## src/rtl/video_fetcher_if.sv

```systemverilog
// Wishbone classic read-only bus between the playfield fetcher (master) and video memory (slave).
interface video_fetcher_if #(
  parameter int AW = 23
);
  logic          CYC_O;
  logic          STB_O;
  logic [AW-1:0] ADR_O;
  logic [15:0]   DAT_I;
  logic          ACK_I;

  modport master (output CYC_O, STB_O, ADR_O, input DAT_I, ACK_I);
  modport slave  (input CYC_O, STB_O, ADR_O, output DAT_I, ACK_I);
endinterface

```

## src/rtl/video_fetcher.sv

```systemverilog
// Per-scanline playfield DMA: reads one line of halfwords over Wishbone into the line buffer store port.
//   state   | meaning
//   IDLE    | waiting for HSYNC_I, tracking VSYNC_I into the line pointer
//   FETCH   | bus cycle open, storing each acknowledged halfword
//   RESTART | one dead cycle after an aborting HSYNC_I, then starts the captured line
module video_fetcher #(
  parameter int AW = 23
) (
  input  logic             CLK_I,
  input  logic             RST_I,
  input  logic             VSYNC_I,
  input  logic             HSYNC_I,
  input  logic             FETCH_EN_I,
  input  logic [AW-1:0]    FB_BASE_I,
  input  logic [9:0]       LINE_LEN_I,
  video_fetcher_if.master  wb,
  output logic [8:0]       S_ADR_O,
  output logic [15:0]      S_DAT_O,
  output logic             S_WE_O,
  output logic             BUSY_O,
  output logic             UNDERRUN_O
);

  typedef enum logic [1:0] {IDLE = 2'd0, FETCH = 2'd1, RESTART = 2'd2} state_t;

  state_t        state_q, state_d;
  logic [AW-1:0] lp_q, lp_d;
  logic [AW-1:0] adr_q, adr_d;
  logic [9:0]    len_q, len_d;
  logic [9:0]    cnt_q, cnt_d;
  logic [9:0]    rlen_q, rlen_d;
  logic          ren_q, ren_d;
  logic          cyc_q, cyc_d;
  logic          swe_q, swe_d;
  logic [8:0]    sadr_q, sadr_d;
  logic [15:0]   sdat_q, sdat_d;
  logic          und_q, und_d;

  logic [9:0]    len_in;
  logic [AW-1:0] len_ext;
  logic          ack;
  logic          last;
  logic          start_req;
  logic [9:0]    start_len;

  assign len_in  = (LINE_LEN_I > 10'd512) ? 10'd512 : LINE_LEN_I;
  assign len_ext = {{(AW-10){1'b0}}, len_q};
  assign ack     = wb.ACK_I & cyc_q;
  assign last    = (cnt_q == len_q - 10'd1);

  always_comb begin
    state_d   = state_q;
    lp_d      = lp_q;
    adr_d     = adr_q;
    len_d     = len_q;
    cnt_d     = cnt_q;
    rlen_d    = rlen_q;
    ren_d     = ren_q;
    cyc_d     = cyc_q;
    swe_d     = 1'b0;
    sadr_d    = sadr_q;
    sdat_d    = sdat_q;
    und_d     = 1'b0;
    start_req = 1'b0;
    start_len = len_in;

    case (state_q)
      IDLE, RESTART: begin
        // RESTART replays the HSYNC that aborted the previous line with its captured settings
        if (state_q == RESTART) begin
          start_req = ren_q && (rlen_q != 10'd0);
          start_len = rlen_q;
        end else begin
          start_req = HSYNC_I && FETCH_EN_I && (len_in != 10'd0);
        end
        if (VSYNC_I) lp_d = FB_BASE_I;
        if (start_req) begin
          len_d   = start_len;
          adr_d   = VSYNC_I ? FB_BASE_I : lp_q;
          cnt_d   = 10'd0;
          cyc_d   = 1'b1;
          state_d = FETCH;
        end else begin
          state_d = IDLE;
        end
      end
      FETCH: begin
        if (ack) begin
          swe_d  = 1'b1;
          sadr_d = cnt_q[8:0];
          sdat_d = wb.DAT_I;
          adr_d  = adr_q + 1'b1;
          cnt_d  = cnt_q + 10'd1;
        end
        if (VSYNC_I) begin
          cyc_d   = 1'b0;
          lp_d    = FB_BASE_I;
          rlen_d  = len_in;
          ren_d   = FETCH_EN_I;
          state_d = HSYNC_I ? RESTART : IDLE;
        end else if (HSYNC_I) begin
          // lp still advances by the full line so the frame geometry survives an underrun
          cyc_d   = 1'b0;
          und_d   = !(ack && last);
          lp_d    = lp_q + len_ext;
          rlen_d  = len_in;
          ren_d   = FETCH_EN_I;
          state_d = RESTART;
        end else if (ack && last) begin
          cyc_d   = 1'b0;
          lp_d    = lp_q + len_ext;
          state_d = IDLE;
        end
      end
      default: state_d = IDLE;
    endcase
  end

  always_ff @(posedge CLK_I) begin
    if (RST_I) begin
      state_q <= IDLE;
      lp_q    <= '0;
      adr_q   <= '0;
      len_q   <= '0;
      cnt_q   <= '0;
      rlen_q  <= '0;
      ren_q   <= 1'b0;
      cyc_q   <= 1'b0;
      swe_q   <= 1'b0;
      sadr_q  <= '0;
      sdat_q  <= '0;
      und_q   <= 1'b0;
    end else begin
      state_q <= state_d;
      lp_q    <= lp_d;
      adr_q   <= adr_d;
      len_q   <= len_d;
      cnt_q   <= cnt_d;
      rlen_q  <= rlen_d;
      ren_q   <= ren_d;
      cyc_q   <= cyc_d;
      swe_q   <= swe_d;
      sadr_q  <= sadr_d;
      sdat_q  <= sdat_d;
      und_q   <= und_d;
    end
  end

  assign wb.CYC_O   = cyc_q;
  assign wb.STB_O   = cyc_q;
  assign wb.ADR_O   = adr_q;
  assign S_WE_O     = swe_q;
  assign S_ADR_O    = sadr_q;
  assign S_DAT_O    = sdat_q;
  assign UNDERRUN_O = und_q;
  assign BUSY_O     = (state_q != IDLE);

endmodule

```

## src/flat_wrapper.sv

```systemverilog
// flat-port wrapper written by rule: the top's interface ports become plain ports
module video_fetcher_flat 
#(
  parameter int AW = 23
)
  (CLK_I, RST_I, VSYNC_I, HSYNC_I, FETCH_EN_I, FB_BASE_I, LINE_LEN_I, S_ADR_O, S_DAT_O, S_WE_O, BUSY_O, UNDERRUN_O, wb_CYC_O, wb_STB_O, wb_ADR_O, wb_DAT_I, wb_ACK_I);
  video_fetcher_if #(.AW(AW)) wb_i ();
  input  logic CLK_I;
  input  logic RST_I;
  input  logic VSYNC_I;
  input  logic HSYNC_I;
  input  logic FETCH_EN_I;
  input  logic [AW-1:0] FB_BASE_I;
  input  logic [9:0] LINE_LEN_I;
  output logic [8:0] S_ADR_O;
  output logic [15:0] S_DAT_O;
  output logic S_WE_O;
  output logic BUSY_O;
  output logic UNDERRUN_O;
  output wire logic [$bits(wb_i.CYC_O)-1:0] wb_CYC_O;
  output wire logic [$bits(wb_i.STB_O)-1:0] wb_STB_O;
  output wire logic [$bits(wb_i.ADR_O)-1:0] wb_ADR_O;
  input wire logic [$bits(wb_i.DAT_I)-1:0] wb_DAT_I;
  input wire logic [$bits(wb_i.ACK_I)-1:0] wb_ACK_I;
  assign wb_CYC_O = wb_i.CYC_O;
  assign wb_STB_O = wb_i.STB_O;
  assign wb_ADR_O = wb_i.ADR_O;
  assign wb_i.DAT_I = wb_DAT_I;
  assign wb_i.ACK_I = wb_ACK_I;
  video_fetcher #(.AW(AW)) u_core (.CLK_I(CLK_I), .RST_I(RST_I), .VSYNC_I(VSYNC_I), .HSYNC_I(HSYNC_I), .FETCH_EN_I(FETCH_EN_I), .FB_BASE_I(FB_BASE_I), .LINE_LEN_I(LINE_LEN_I), .wb(wb_i), .S_ADR_O(S_ADR_O), .S_DAT_O(S_DAT_O), .S_WE_O(S_WE_O), .BUSY_O(BUSY_O), .UNDERRUN_O(UNDERRUN_O));
endmodule
```

## config.mk

```make
export PLATFORM = ihp-sg13g2
export DESIGN_NAME = video_fetcher_flat
export DESIGN_NICKNAME = d
export VERILOG_FILES = /design/src/rtl/video_fetcher_if.sv /design/src/rtl/video_fetcher.sv /design/src/flat_wrapper.sv
export SDC_FILE = /design/constraint.sdc
export NUM_CORES = 1
export LEC_CHECK = 0
export ABC_AREA = 1
export BUFFER_PORTS_ARGS = -buffer_cell sg13g2_buf_2
export CORE_ASPECT_RATIO = 0.75
export CORE_UTILIZATION = 55
export DETAILED_ROUTE_END_ITERATION = 6
export MAX_ROUTING_LAYER = Metal4
export PLACE_DENSITY = 0.79
export SLEW_MARGIN = 10
export SYNTH_ARGS = -nofsm -noshare
export SYNTH_HDL_FRONTEND = slang
export SYNTH_SLANG_ARGS = --single-unit
export TNS_END_PERCENT = 5
```

## constraint.sdc

```tcl
create_clock -name CLK_I -period 2.6 [get_ports CLK_I]
set_input_delay 0.13 -clock CLK_I [delete_from_list [all_inputs] [get_ports CLK_I]]
set_output_delay 0.13 -clock CLK_I [all_outputs]
set_load 0.02 [all_outputs]
```

# Yosys cells after proc, flatten, opt, wreduce, memory -nomap -nowiden
# Cells that the tools add are included.
dict set report word_totals {
  reg_bits 107
  input_bits 55
}
dict set report classes {
  n_addsub 4
  order_cmp 1
  eq_ne 6
  muxes 31
  n_bitwise 3
  reduce_logical 20
}
# op count
set op_table {}
lappend op_table {{2-to-1 mux 23 bit} 6}
lappend op_table {{case mux 23 bit (2 select lines)} 2}
lappend op_table {{2-to-1 mux 10 bit} 6}
lappend op_table {{adder 23 x 1 -> 23 bit, second input constant} 1}
lappend op_table {{adder 23 x 10 -> 23 bit} 1}
lappend op_table {{case mux 10 bit (2 select lines)} 1}
lappend op_table {{nonzero test 10 bit} 2}
lappend op_table {{adder 10 x 1 -> 10 bit, second input constant} 1}
lappend op_table {{== test 10 bit} 1}
lappend op_table {{greater-than comparator 10 bit, second input constant} 1}
lappend op_table {{2-to-1 mux 1 bit} 10}
lappend op_table {{subtractor 10 x 1 -> 10 bit, second input constant} 1}
lappend op_table {{2-to-1 mux 2 bit} 4}
lappend op_table {{AND reduction 2 bit} 4}
lappend op_table {{AND reduction 3 bit} 2}
lappend op_table {{nonzero test 2 bit} 3}
lappend op_table {{logical AND 1 bit} 4}
lappend op_table {{!= test 4 x 3 -> 1 bit, second input constant} 1}
lappend op_table {{case mux 2 bit (2 select lines)} 1}
lappend op_table {{OR reduction 2 bit} 2}
lappend op_table {{OR reduction 4 bit} 1}
lappend op_table {{== test 2 x 1 -> 1 bit, second input constant} 1}
lappend op_table {{== test 2 bit, second input constant} 1}
lappend op_table {{zero test 2 bit} 1}
lappend op_table {{other kinds (6)} 7}

# Longest topological paths before layout
# Gate-level depths: netlist of run 1.
dict set report depth {
  word_depth 8
  ltp_mapped 19
  ltp_nobuf 19
}

# Worst setup path after synthesis of run 1
# No wires, ideal clock.
dict set report synth_path {
  path_kind {reg2reg}
  startpoint {reg u_core.adr_q[1], in the netlist u_core.wb.ADR_O[1]}
  endpoint {reg u_core.adr_q[20], in the netlist u_core.wb.ADR_O[20]}
  setup_time_ps 127
  arrival_ps 1715
  required_ps 2473
  slack_ps 758
  path_stages_with_launch 13
  n_path_buf 0
  synth_period_minus_slack_ps 1842
  path_cell_list {dfrbpq_1 -> nand2_2 -> nor3_2 -> nand4_1 -> nor3_2 -> nand4_1 -> nor3_2 -> nand4_1 -> nor3_2 -> nand2_2 -> xnor2_1 -> o21ai_1 -> a21oi_1}
}
dict set report synth_between {
  elab_chain_cells 3
}
# element line_no
set synth_lines {}
lappend synth_lines {{start, declared} video_fetcher.sv:28} ;# logic [AW-1:0] adr_q, adr_d;
lappend synth_lines {{start signal, assigned} video_fetcher.sv:136} ;# adr_q <= adr_d;
lappend synth_lines {{adder 23 x 1 -> 23 bit} video_fetcher.sv:92} ;# adr_d = adr_q + 1'b1;
lappend synth_lines {{2-to-1 mux 23 bit} video_fetcher.sv:88} ;# if (ack) begin
lappend synth_lines {{case mux 23 bit (2 select lines)} video_fetcher.sv:67} ;# case (state_q)
# No other way between the ends. The select of a mux whose other input is x is not followed.
# A chain may end at the register's enable or synchronous reset.

# Worst setup path after layout of run 1
dict set report layout_path {
  startpoint {reg u_core.len_q[1]}
  endpoint {reg u_core.lp_q[3]}
}
dict set report layout_between {
  elab_chain_cells 5
  word_cells_on_any_way 10
  cone_classes {2 x add/sub; 2 x eq/ne; 4 x mux; 2 x reduce/logical}
}
# element line_no
set layout_lines {}
lappend layout_lines {{start, declared} video_fetcher.sv:29} ;# logic [9:0] len_q, len_d;
lappend layout_lines {{start signal, assigned} video_fetcher.sv:137} ;# len_q <= len_d;
lappend layout_lines {{adder 23 x 10 -> 23 bit or subtractor 10 x 1 -> 10 bit (tied branches)} {video_fetcher.sv:105, video_fetcher.sv:111, video_fetcher.sv:49}}
lappend layout_lines {{2-to-1 mux 23 bit or == test 10 bit (tied branches)} {video_fetcher.sv:109, video_fetcher.sv:49}}
lappend layout_lines {{2-to-1 mux 23 bit or logical AND 1 bit (tied branches)} {video_fetcher.sv:101, video_fetcher.sv:109}}
lappend layout_lines {{2-to-1 mux 23 bit or != test 4 x 3 -> 1 bit (tied branches)} n/a}
lappend layout_lines {{case mux 23 bit (2 select lines) or AND reduction 2 bit (tied branches)} n/a}
lappend layout_lines {{end signal, assigned} video_fetcher.sv:135} ;# lp_q <= lp_d;
lappend layout_lines {{end, declared} video_fetcher.sv:27} ;# logic [AW-1:0] lp_q, lp_d;
# Several ways; a longest one is shown, not always the timed one. The select of a mux whose other input is x is not followed.

==> impl_metrics.py, run 1 <==
metrics = {
    "global_routing": {
        "grt_use_total_pct": 14.74,
        "grt_overflow_total": 0,
        "grt_pass1_vias": 6520,
        "antenna_found_initial": 0,
        "grt_max_degree": 17,
        "grt_pass1_wl_microns": 40920,
    },
    "yosys": {
        "synth.distinct_cells": 29,
        "yosys_warnings": 1,
        "synthFlopType": "dfrbpq_1",
        "avgSynthCellArea_sq_um": 13.28,
        "syn_area_sq_um": 11670,
        "yosysSeqAreaShare_pct": 44.91,
        "ys_ff_latch": 107,
        "postSynthCellCount": 879,
    },
    "clock_tree": {
        "cts_buffers": 17,
        "cts_tree": "built",
        "cts_resized": 0,
        "htree_levels": 4,
        "clock_latency_ns": 0.30,
        "cts_root_buf": "buf_8",
        "clkSlewWorstSetupHoldPaths_ns": 0.03,
        "cts.sink_count": 107,
        "clockBufferDepth": 2,
        "cts_setup_buffers": 0,
        "cts-hold-fix-buffers": 17,
    },
    "floorplanning": {
        "num_io_pins": 108,
        "coreArea_sq_um": 20900,
        "tap-cell-count": 0,
        "rows": 33,
        "die_h_microns": 161.2,
        "initial_core_util_pct": 55.86,
        "die_area_sq_um": 32750,
        "die_w_microns": 203.2,
    },
    "power_and_ir_drop": {
        "cellLeakagePower_nw": 472.5,
        "p_switching_w": 0.0007730,
        "p_seq_share_pct": 56.8,
        "internal-power_w": 0.003397,
        "finalPower_w": 0.004170,
        "power_frac_clock_pct": 33.5,
        "irDropWorstVdd_mv": 8.588,
        "p_sw_share_pct": 18.54,
        "p_comb_share_pct": 9.7,
        "p_per_area_nw_per_um2": 285.5,
    },
    "critical_path": {
        "r2r_end": "u_core.lp_q[3]",
        "crit_buf_inv": 4,
        "ff2ff_path_depth": 15,
        "rrSetupSlack_ns": 0.23,
        "crit-reg2reg-launch": "u_core.len_q[1]",
        "critPathLaunch": "u_core.len_q[1]",
        "critical_path.top_delay_family": "simple AND/OR/NAND/NOR gates",
        "crit_path_cell_trace": "nor2_1 -> nand3_1 -> nor2_1 -> nand2_1 -> inv_1 -> a21oi_1 -> a22oi_1 -> nand4_1 -> nand3_1 -> nand2_2 -> inv_1 -> buf_1 -> buf_1 -> o21ai_1 -> a21oi_1",
        "path_class": "reg2reg",
        "required_ns": 2.77,
        "path_depth": 15,
        "slowest_delay_ns": 0.22,
        "critical_path.max_fanout": 8,
        "cp.arrival_ns": 2.54,
        "critical_path.endpoint_type": "register",
        "start_kind": "register",
        "endpoint": "u_core.lp_q[3]",
        "critPathSlowestCell": "dfrbpq_1",
    },
    "route": {
        "vias": 6527,
        "routed_wl_microns": 25780,
        "drt_iter0_drc": 296,
        "wl_per_cell_microns": 22.41,
        "drc": 0,
        "via_per_inst": 5.676,
        "first_pass_iters": 5,
        "postRouteAntennaNets": 0,
    },
    "sta": {
        "setup_violations": 0,
        "period_share_pct": 91.14,
        "fin_worst_skew_ns": 0.004945,
        "period_needed_ns": 2.370,
        "rsz0062_at_grt": "false",
        "hold_viol": 0,
        "max_freq_ghz": 0.4220,
        "worst_slack_ns": 0.2304,
        "slew_viol_final": 0,
        "worst_slew_pin_slew_ns": 0.3232,
        "tns_ns": 0,
        "slew_headroom_pct": 87.11,
        "drv_fanout": 1,
    },
    "placed_design": {
        "place_ws_ns": 0.3423,
        "gp_congestion": 0.6231,
        "placed_cells": 1110,
        "post-dp-hpwl_microns": 20260,
        "portBuffers": 107,
    },
    "finish": {
        "instances_no_fill": 1150,
        "layout-drive-gt1-share_pct": 12.00,
        "nNetsFinal": 1202,
        "area_delta_synth_final_pct": 25.14,
        "diodes": 0,
    },
    "run": {
        "maxCapViolations": 0,
    },
    "status": {
        "status": "finished with violations",
        "violations": "fanout limit",
    },
    "min_path": {
        "hold_path.class": "in2reg",
    },
}
[Yosys cell counts (2+ instances only)]
library cell | number | area, sq um
o21ai_1 | 117 | 1061
nand2b_1 | 11 | 99.79
nor4_1 | 5 | 54.43
nand3_1 | 34 | 308.4
nor2b_1 | 7 | 63.50
buf_1 | 42 | 304.8
and3_1 | 3 | 38.10
nor3_1 | 20 | 181.4
and2_1 | 2 | 18.14
nand3b_1 | 2 | 25.40
xor2_1 | 5 | 72.58
nand4_1 | 8 | 87.09
nand2_2 | 4 | 43.55
xnor2_1 | 13 | 188.7
nor3_2 | 5 | 81.65
buf_2 | 2 | 18.14
a21o_1 | 2 | 25.40
nand2_1 | 140 | 1016
a221oi_1 | 20 | 290.3
a22oi_1 | 4 | 43.39
dfrbpq_1 | 107 | 5242
nor2_1 | 78 | 566.1
a21oi_1 | 127 | 1152
inv_1 | 116 | 631.4
[worst min-delay path by stage]
stage	end	startpoint	cells past startpoint
finish	u_core.rlen_q[2]	LINE_LEN_I[2]	3
floorplan	u_core.S_DAT_O[15]	wb_DAT_I[15]	2
global placement	u_core.cnt_q[2]	u_core.cnt_q[2]	2
global route	u_core.rlen_q[2]	LINE_LEN_I[2]	3
detailed placement	u_core.S_ADR_O[0]	u_core.S_ADR_O[0]	2
CTS	u_core.S_DAT_O[10]	wb_DAT_I[10]	3
[layout by cell type (no fill, tap or decap), types with 7 or more instances in the layout]
cell type / count
dfrbpq_1: 107
buf_1: 61
buf_2: 109
o21ai_1: 117
buf_16: 16
dlygate4sd3_1: 18
xnor2_1: 13
a221oi_1: 20
nor2b_1: 7
nand2_1: 140
nand2b_1: 11
tiehi: 107
nand3_1: 34
nand4_1: 8
inv_1: 121
nor3_1: 20
nor2_1: 78
a21oi_1: 127
[per-layer routing]
metal | vias up | GRT usage, % | routed length [microns]
Metal5 | - | - | 0
Metal4 | 0 | 0.02762 | 883
Metal3 | 166 | 18.03 | 12150
Metal2 | 2914 | 25.11 | 12740
Metal1 | 3447 | - | -
[kinds of logic after synthesis]
family	Yosys count	share of synthesized area, %
buf+inv	162	8.363
simple gates	320	22.26
compound gates	271	22.17
other cells	1	0.06218
flops	107	44.91
xor+xnor	18	2.238
[per-stage QoR]
stage          area, sq um  utilization (%)  hold slack (ns)
2_1_floorplan        12440                -           0.2295
3_3_place_gp         13540            64.77           0.2759
3_5_place_dp         13540            64.77           0.2823
4_1_cts              14590            69.82        0.0004375
5_1_grt              14610            69.90         0.009651
6_report             14610            69.90          0.03763
[tightest hold or removal path, cell delays in order]
cell	delay [ns]
buf_2	0.06
nand2_1	0.05
a21oi_1	0.06
[power groups by stage]
| stage | Combinational (W) | Clock, W | Sequential, W |
|---|---|---|---|
| final | 0.000405 | 0.00140 | 0.00237 |
| after global routing | 0.000449 | 0.00147 | 0.00237 |
| after CTS | 0.000396 | 0.00142 | 0.00237 |
| after detailed placement | 0.000377 | 0 | 0.00239 |
| after global placement | 0.000369 | 0 | 0.00239 |
| after floorplan | 0.000236 | 0 | 0.00238 |
[area by class of cell]
| cell class | count | area [sq um] |
|---|---|---|
| clock buffer | 17 | 749.3 |
| clock inverter | 5 | 27.22 |
| fill | 1040 | 6291 |
| inverter | 117 | 638.7 |
| multi-input combinational | 609 | 5447 |
| sequential | 107 | 5242 |
| tie | 107 | 776.6 |
| timing repair buffer | 188 | 1725 |
[sequential cells by signal, summed over array words and instances (netlist names)]
register,cells
u_core.lp_q,23
u_core.wb.ADR_O,23
u_core.S_DAT_O,16
u_core.cnt_q,10
u_core.len_q,10
u_core.rlen_q,10
u_core.S_ADR_O,9
u_core.state_q,2
u_core.S_WE_O,1
u_core.UNDERRUN_O,1
u_core.ren_q,1
u_core.wb.CYC_O,1
Power figures use the tool's default switching activity.
==> run 2: changes to the inputs <==
- ABC_AREA: 1 -> not set
- PLACE_DENSITY: 0.79 -> 0.78
- SKIP_CTS_REPAIR_TIMING: not set -> 1
==> run 2 against run 1 <==
The flow still finishes with violations (fanout limit). Area after synthesis is 9.9% higher. Critical path depth is 5 lower. Clock-buffer cell count is the same. Sequential cell count stayed put. Wire length is 7.4% higher. Sequential power barely moved. Die area grew 7.9%. Final cell count fell by 0.43%. Maximum frequency grew 3.5%. Largest power group unchanged. Highest routed layer unchanged.
==> impl_metrics.py, run 2 <==
metrics = {
    "clock_tree": {
        "cts_root_buf": "buf_8",
        "htree_levels": 4,
        "clkSlewWorstSetupHoldPaths_ns": 0.03,
        "cts.sink_count": 107,
        "cts_tree": "built",
        "clockBufferDepth": 2,
        "clock_latency_ns": 0.30,
        "cts_buffers": 17,
    },
    "critical_path": {
        "rrSetupSlack_ns": 0.31,
        "r2r_end": "u_core.lp_q[1]",
        "critical_path.endpoint_type": "register",
        "start_kind": "register",
        "ff2ff_path_depth": 10,
        "crit-reg2reg-launch": "u_core.len_q[1]",
        "required_ns": 2.77,
        "critical_path.max_fanout": 7,
        "cp.arrival_ns": 2.46,
        "path_class": "reg2reg",
    },
    "route": {
        "drc": 0,
        "vias": 6827,
        "routed_wl_microns": 27680,
        "via_per_inst": 5.962,
        "wl_per_cell_microns": 24.17,
        "drt_iter0_drc": 421,
        "first_pass_iters": 5,
        "postRouteAntennaNets": 0,
    },
    "placed_design": {
        "gp_congestion": 0.6266,
        "post-dp-hpwl_microns": 21630,
        "place_ws_ns": 0.4320,
        "portBuffers": 107,
    },
    "min_path": {
        "hold_start": "wb_DAT_I[11]",
        "hold_path.class": "in2reg",
        "whs_path_depth": 3,
        "whs_endpoint": "u_core.S_DAT_O[11]",
    },
    "status": {
        "status": "finished with violations",
        "violations": "fanout limit",
    },
    "sta": {
        "period_needed_ns": 2.289,
        "rsz0062_at_grt": "false",
        "max_freq_ghz": 0.4370,
        "drv_fanout": 1,
        "slew_viol_final": 0,
        "worst_slack_ns": 0.3115,
        "fin_worst_skew_ns": 0.007569,
        "worst_slew_pin_slew_ns": 0.4911,
        "hold_viol": 0,
        "period_share_pct": 88.02,
        "tns_ns": 0,
        "setup_violations": 0,
        "slew_headroom_pct": 80.42,
    },
    "yosys": {
        "yosysMostFrequentCell": "nand2_1",
        "synth_top_cell_by_area": "dfrbpq_1",
        "synth.distinct_cells": 38,
        "postSynthCellCount": 908,
        "synth_common_cells": "148 x nand2_1, 109 x a21oi_1, 107 x dfrbpq_1, 91 x o21ai_1, 69 x nor2_1",
        "synthFlopType": "dfrbpq_1",
        "yosys_warnings": 1,
        "ys_ff_latch": 107,
        "syn_area_sq_um": 12820,
        "synthTopCellsByArea": "dfrbpq_1 41%, nand2_1 8.4%, a21oi_1 7.7%, o21ai_1 6.4%, nor2_1 3.9%",
        "avgSynthCellArea_sq_um": 14.12,
        "yosysSeqAreaShare_pct": 40.88,
        "netlist.area_leader.share_pct": 40.88,
    },
    "global_routing": {
        "antenna_found_initial": 0,
        "grt_pass1_wl_microns": 43760,
        "grt_use_total_pct": 14.43,
        "grt_max_degree": 17,
        "grt_overflow_total": 0,
        "grt_pass1_vias": 6809,
    },
    "run": {
        "maxCapViolations": 0,
    },
    "finish": {
        "layout-drive-gt1-share_pct": 11.62,
        "layout_commonest_cell": "nand2_1",
        "diodes": 0,
        "mostFrequentLayoutCells": "148 x nand2_1, 109 x a21oi_1, 107 x buf_2, 107 x dfrbpq_1, 107 x tiehi",
        "nNetsFinal": 1197,
        "area_delta_synth_final_pct": 17.89,
    },
    "power_and_ir_drop": {
        "p_per_area_nw_per_um2": 270.7,
        "cellLeakagePower_nw": 530.6,
        "irDropWorstVdd_mv": 8.854,
    },
    "floorplanning": {
        "coreArea_sq_um": 22580,
        "initial_core_util_pct": 56.79,
        "die_w_microns": 211.3,
        "num_io_pins": 108,
        "die_area_sq_um": 35340,
        "rows": 34,
        "tap-cell-count": 0,
        "die_h_microns": 167.2,
    },
}
run 2: layout make-up:
class | count | area, sq um
fillers | 1211 | 7463
multi-input cells | 678 | 6383
flip-flops and latches | 107 | 5242
repair buffers | 201 | 1771
tie cells | 107 | 776.6
clock buffers | 17 | 749.3
inverters | 30 | 166.9
clock inverters | 5 | 27.22
run 2: how the worst max path moves through the flow:
stage / start / to / slack, ns / cells past startpoint
4_1_cts: u_core.len_q[1] / u_core.lp_q[1] / 0.39 / 10
6_report: u_core.len_q[1] / u_core.lp_q[1] / 0.31 / 10
3_3_place_gp: u_core.len_q[1] / u_core.lp_q[3] / 0.56 / 10
2_1_floorplan: u_core.wb.ADR_O[0] / u_core.wb.ADR_O[22] / 0.80 / 13
5_1_grt: u_core.len_q[0] / u_core.lp_q[19] / 0.20 / 9
3_5_place_dp: u_core.len_q[1] / u_core.lp_q[3] / 0.43 / 10
run 2: power by group:
part | switching, W | total, W | internal (W)
clock network | 0.000484 | 0.00141 | 0.000927
registers | 0.0000421 | 0.00234 | 0.00229
logic | 0.000207 | 0.000344 | 0.000138
run 2: cell families after synthesis:
kind of cell | count (synthesis) | share of synthesized area (%)
buffers and inverters | 122 | 9.283
flip-flops | 107 | 40.88
AND/OR/NAND/NOR | 385 | 25.25
multiplexers | 19 | 2.703
XOR/XNOR | 21 | 2.377
AO/OA/AOI/OAI | 253 | 19.45
other | 1 | 0.05660
run 2: per-stage QoR:
| step | power (W) | area (sq um) | utilization [%] | instances | hold WS (ns) |
|---|---|---|---|---|---|
| after floorplan | 0.002576 | 13590 | - | 1014 | 0.2290 |
| after global placement | 0.002675 | 14130 | 62.57 | 1110 | 0.2859 |
| after detailed placement | 0.002681 | 14130 | 62.57 | 1110 | 0.2894 |
| after CTS | 0.004091 | 14900 | 66.01 | 1132 | -0.01718 |
| after global routing | 0.004214 | 15120 | 66.95 | 1145 | 0.003961 |
| final | 0.004092 | 15120 | 66.95 | 1145 | 0.007109 |
run 2: worst max-delay path: stages, from the launching register on:
cell and delay, ns:
dfrbpq_1 0.26, nor4_2 0.34, nand3_1 0.19, a21o_1 0.15
a221oi_1 0.27, a21oi_2 0.13, o21ai_1 0.31, buf_1 0.25
buf_1 0.13, o21ai_1 0.07, a21oi_1 0.07
run 2: layer usage:
layer / up-vias / routed length, microns / global-route usage, %
Metal1: 3549 / - / -
Metal2: 3073 / 13650 / 24.28
Metal3: 205 / 13090 / 17.87
Metal4: 0 / 934 / 0.1252
Metal5: - / 0 / -
==> run 3: changes to the inputs <==
- ABC_AREA: not set -> 1
- PLACE_DENSITY: 0.78 -> 0.79
- SLEW_MARGIN: 10 -> 20
==> run 3 against run 2 <==
The run ends with hold timing, fanout limit unresolved. Final area fell by 3.8%. Register-to-register slack got worse by 0.05 ns. First-iteration DRC count fell by 27%. Clock skew rose by 0.012 ns. Critical path depth rose by 5. Combinational power rose by 17%. Clock power barely moved. Utilization rose by 2.6 points. Worst setup slack got worse by 0.053 ns. Global-route usage barely moved. Critical path type unchanged. Critical endpoint is now u_core.lp_q[3].
==> impl_metrics.py, run 3 (same netlist as run 1, synthesis figures left out) <==
metrics = {
    "sta": {
        "max_freq_ghz": 0.4271,
        "drv_fanout": 1,
        "slew_viol_final": 0,
        "hold_viol": 3,
        "period_share_pct": 90.05,
        "worst_slew_pin_slew_ns": 0.3160,
        "whs_ns": -0.008534,
        "tns_ns": 0,
        "period_needed_ns": 2.341,
        "slew_headroom_pct": 87.40,
        "fin_worst_skew_ns": 0.01921,
        "worst_slack_ns": 0.2586,
        "rsz0062_at_grt": "false",
        "setup_violations": 0,
    },
    "global_routing": {
        "busiest_layer": "Metal2",
        "grt_use_metal4_pct": 0.02762,
        "grt_pass1_wl_microns": 40030,
        "grt_pass1_vias": 6424,
        "grt_max_degree": 17,
        "antenna_found_initial": 0,
        "grt_overflow_total": 0,
        "grt_use_metal3_pct": 17.92,
        "metal2_usage_pct": 24.14,
        "grt_use_total_pct": 14.41,
    },
    "floorplanning": {
        "initial_core_util_pct": 55.86,
        "coreArea_sq_um": 20900,
        "die_area_sq_um": 32750,
        "num_io_pins": 108,
        "tap-cell-count": 0,
        "die_h_microns": 161.2,
        "rows": 33,
        "die_w_microns": 203.2,
    },
    "placed_design": {
        "post-dp-hpwl_microns": 20260,
        "portBuffers": 107,
        "place_ws_ns": 0.3423,
        "placed_area_sq_um": 13540,
        "placed_cells": 1110,
        "gp_congestion": 0.6231,
    },
    "critical_path": {
        "critical_path.max_fanout": 8,
        "crit-reg2reg-launch": "u_core.len_q[1]",
        "ff2ff_path_depth": 15,
        "crit_path_cell_trace": "nor2_1 -> nand3_1 -> nor2_1 -> nand2_1 -> inv_1 -> a21oi_1 -> a22oi_1 -> nand4_1 -> nand3_1 -> nand2_2 -> inv_1 -> buf_1 -> buf_1 -> o21ai_1 -> a21oi_1",
        "required_ns": 2.77,
        "r2r_end": "u_core.lp_q[3]",
        "rrSetupSlack_ns": 0.26,
        "crit_buf_inv": 4,
        "critPathLaunch": "u_core.len_q[1]",
        "cp.arrival_ns": 2.51,
        "critPathSlowestCell": "dfrbpq_1",
        "critical_path.top_delay_family": "simple AND/OR/NAND/NOR gates",
        "start_kind": "register",
        "path_class": "reg2reg",
        "slowest_delay_ns": 0.21,
        "critical_path.endpoint_type": "register",
    },
    "min_path": {
        "hold_path.class": "in2reg",
        "hold_start": "wb_DAT_I[12]",
        "whs_endpoint": "u_core.S_DAT_O[12]",
        "whs_path_depth": 3,
    },
    "finish": {
        "nNetsFinal": 1198,
        "layout_commonest_cell": "nand2_1",
        "mostFrequentLayoutCells": "140 x nand2_1, 127 x a21oi_1, 121 x inv_1, 117 x o21ai_1, 109 x buf_2",
        "final_area_sq_um": 14540,
        "layout-drive-gt1-share_pct": 12.04,
        "instances_no_fill": 1146,
        "diodes": 0,
        "area_delta_synth_final_pct": 24.58,
    },
    "route": {
        "via_per_inst": 5.698,
        "vias": 6530,
        "routed_wl_microns": 25610,
        "postRouteAntennaNets": 0,
        "first_pass_iters": 5,
        "drc": 0,
        "drt_iter0_drc": 309,
        "wl_per_cell_microns": 22.34,
    },
    "clock_tree": {
        "htree_levels": 4,
        "cts.sink_count": 107,
        "cts_tree": "built",
        "cts_root_buf": "buf_8",
        "clockBufferDepth": 2,
        "cts_buffers": 17,
        "clock_latency_ns": 0.31,
        "clkSlewWorstSetupHoldPaths_ns": 0.03,
    },
    "power_and_ir_drop": {
        "cellLeakagePower_nw": 474.8,
        "finalPower_w": 0.004167,
        "irDropWorstVdd_mv": 8.586,
        "p_per_area_nw_per_um2": 286.6,
    },
    "status": {
        "status": "finished with violations",
        "violations": "hold timing, fanout limit",
    },
    "run": {
        "maxCapViolations": 0,
    },
}
[run 3: layout make-up]
| cell class | instances | area [sq um] |
|---|---|---|
| flip-flops and latches | 107 | 5242 |
| multi-input cells | 609 | 5447 |
| inverters | 117 | 638.7 |
| clock inverters | 5 | 27.22 |
| repair buffers | 184 | 1660 |
| tie cells | 107 | 776.6 |
| clock buffers | 17 | 749.3 |
| fillers | 1047 | 6356 |
[run 3: through the flow]
stage               utilization (%)  hold WS, ns
detailed placement            64.77       0.2823
floorplan                         -       0.2295
global placement              64.77       0.2759
global route                  69.58   -0.0006608
CTS                           68.49     -0.02102
finish                        69.58    -0.008534
[run 3: worst max-delay path by stage]
stage,endpoint,cells past startpoint
6_report,u_core.lp_q[3],15
2_1_floorplan,u_core.wb.ADR_O[20],12
3_3_place_gp,u_core.wb.ADR_O[20],12
5_1_grt,u_core.lp_q[3],15
4_1_cts,u_core.lp_q[3],15
3_5_place_dp,u_core.lp_q[3],14
[run 3: report_power, final]
part | switching [W] | internal (W)
clock network | 0.000471 | 0.000927
registers | 0.0000482 | 0.00232
logic | 0.000253 | 0.000148
total | 0.000772 | 0.00339
[run 3: layer usage]
layer / routed length (microns) / vias to the layer above
Metal4: 892 / 0
Metal3: 12180 / 182
Metal1: - / 3436
Metal2: 12530 / 2912
Metal5: 0 / -
[run 3: worst reg2reg max path, delay by kind of cell (launching register included)]
kind	cells	stage delay, ns
AO/OA/AOI/OAI	4	0.34
AND/OR/NAND/NOR	7	1.02
buffers and inverters	4	0.63
flip-flops	1	0.21
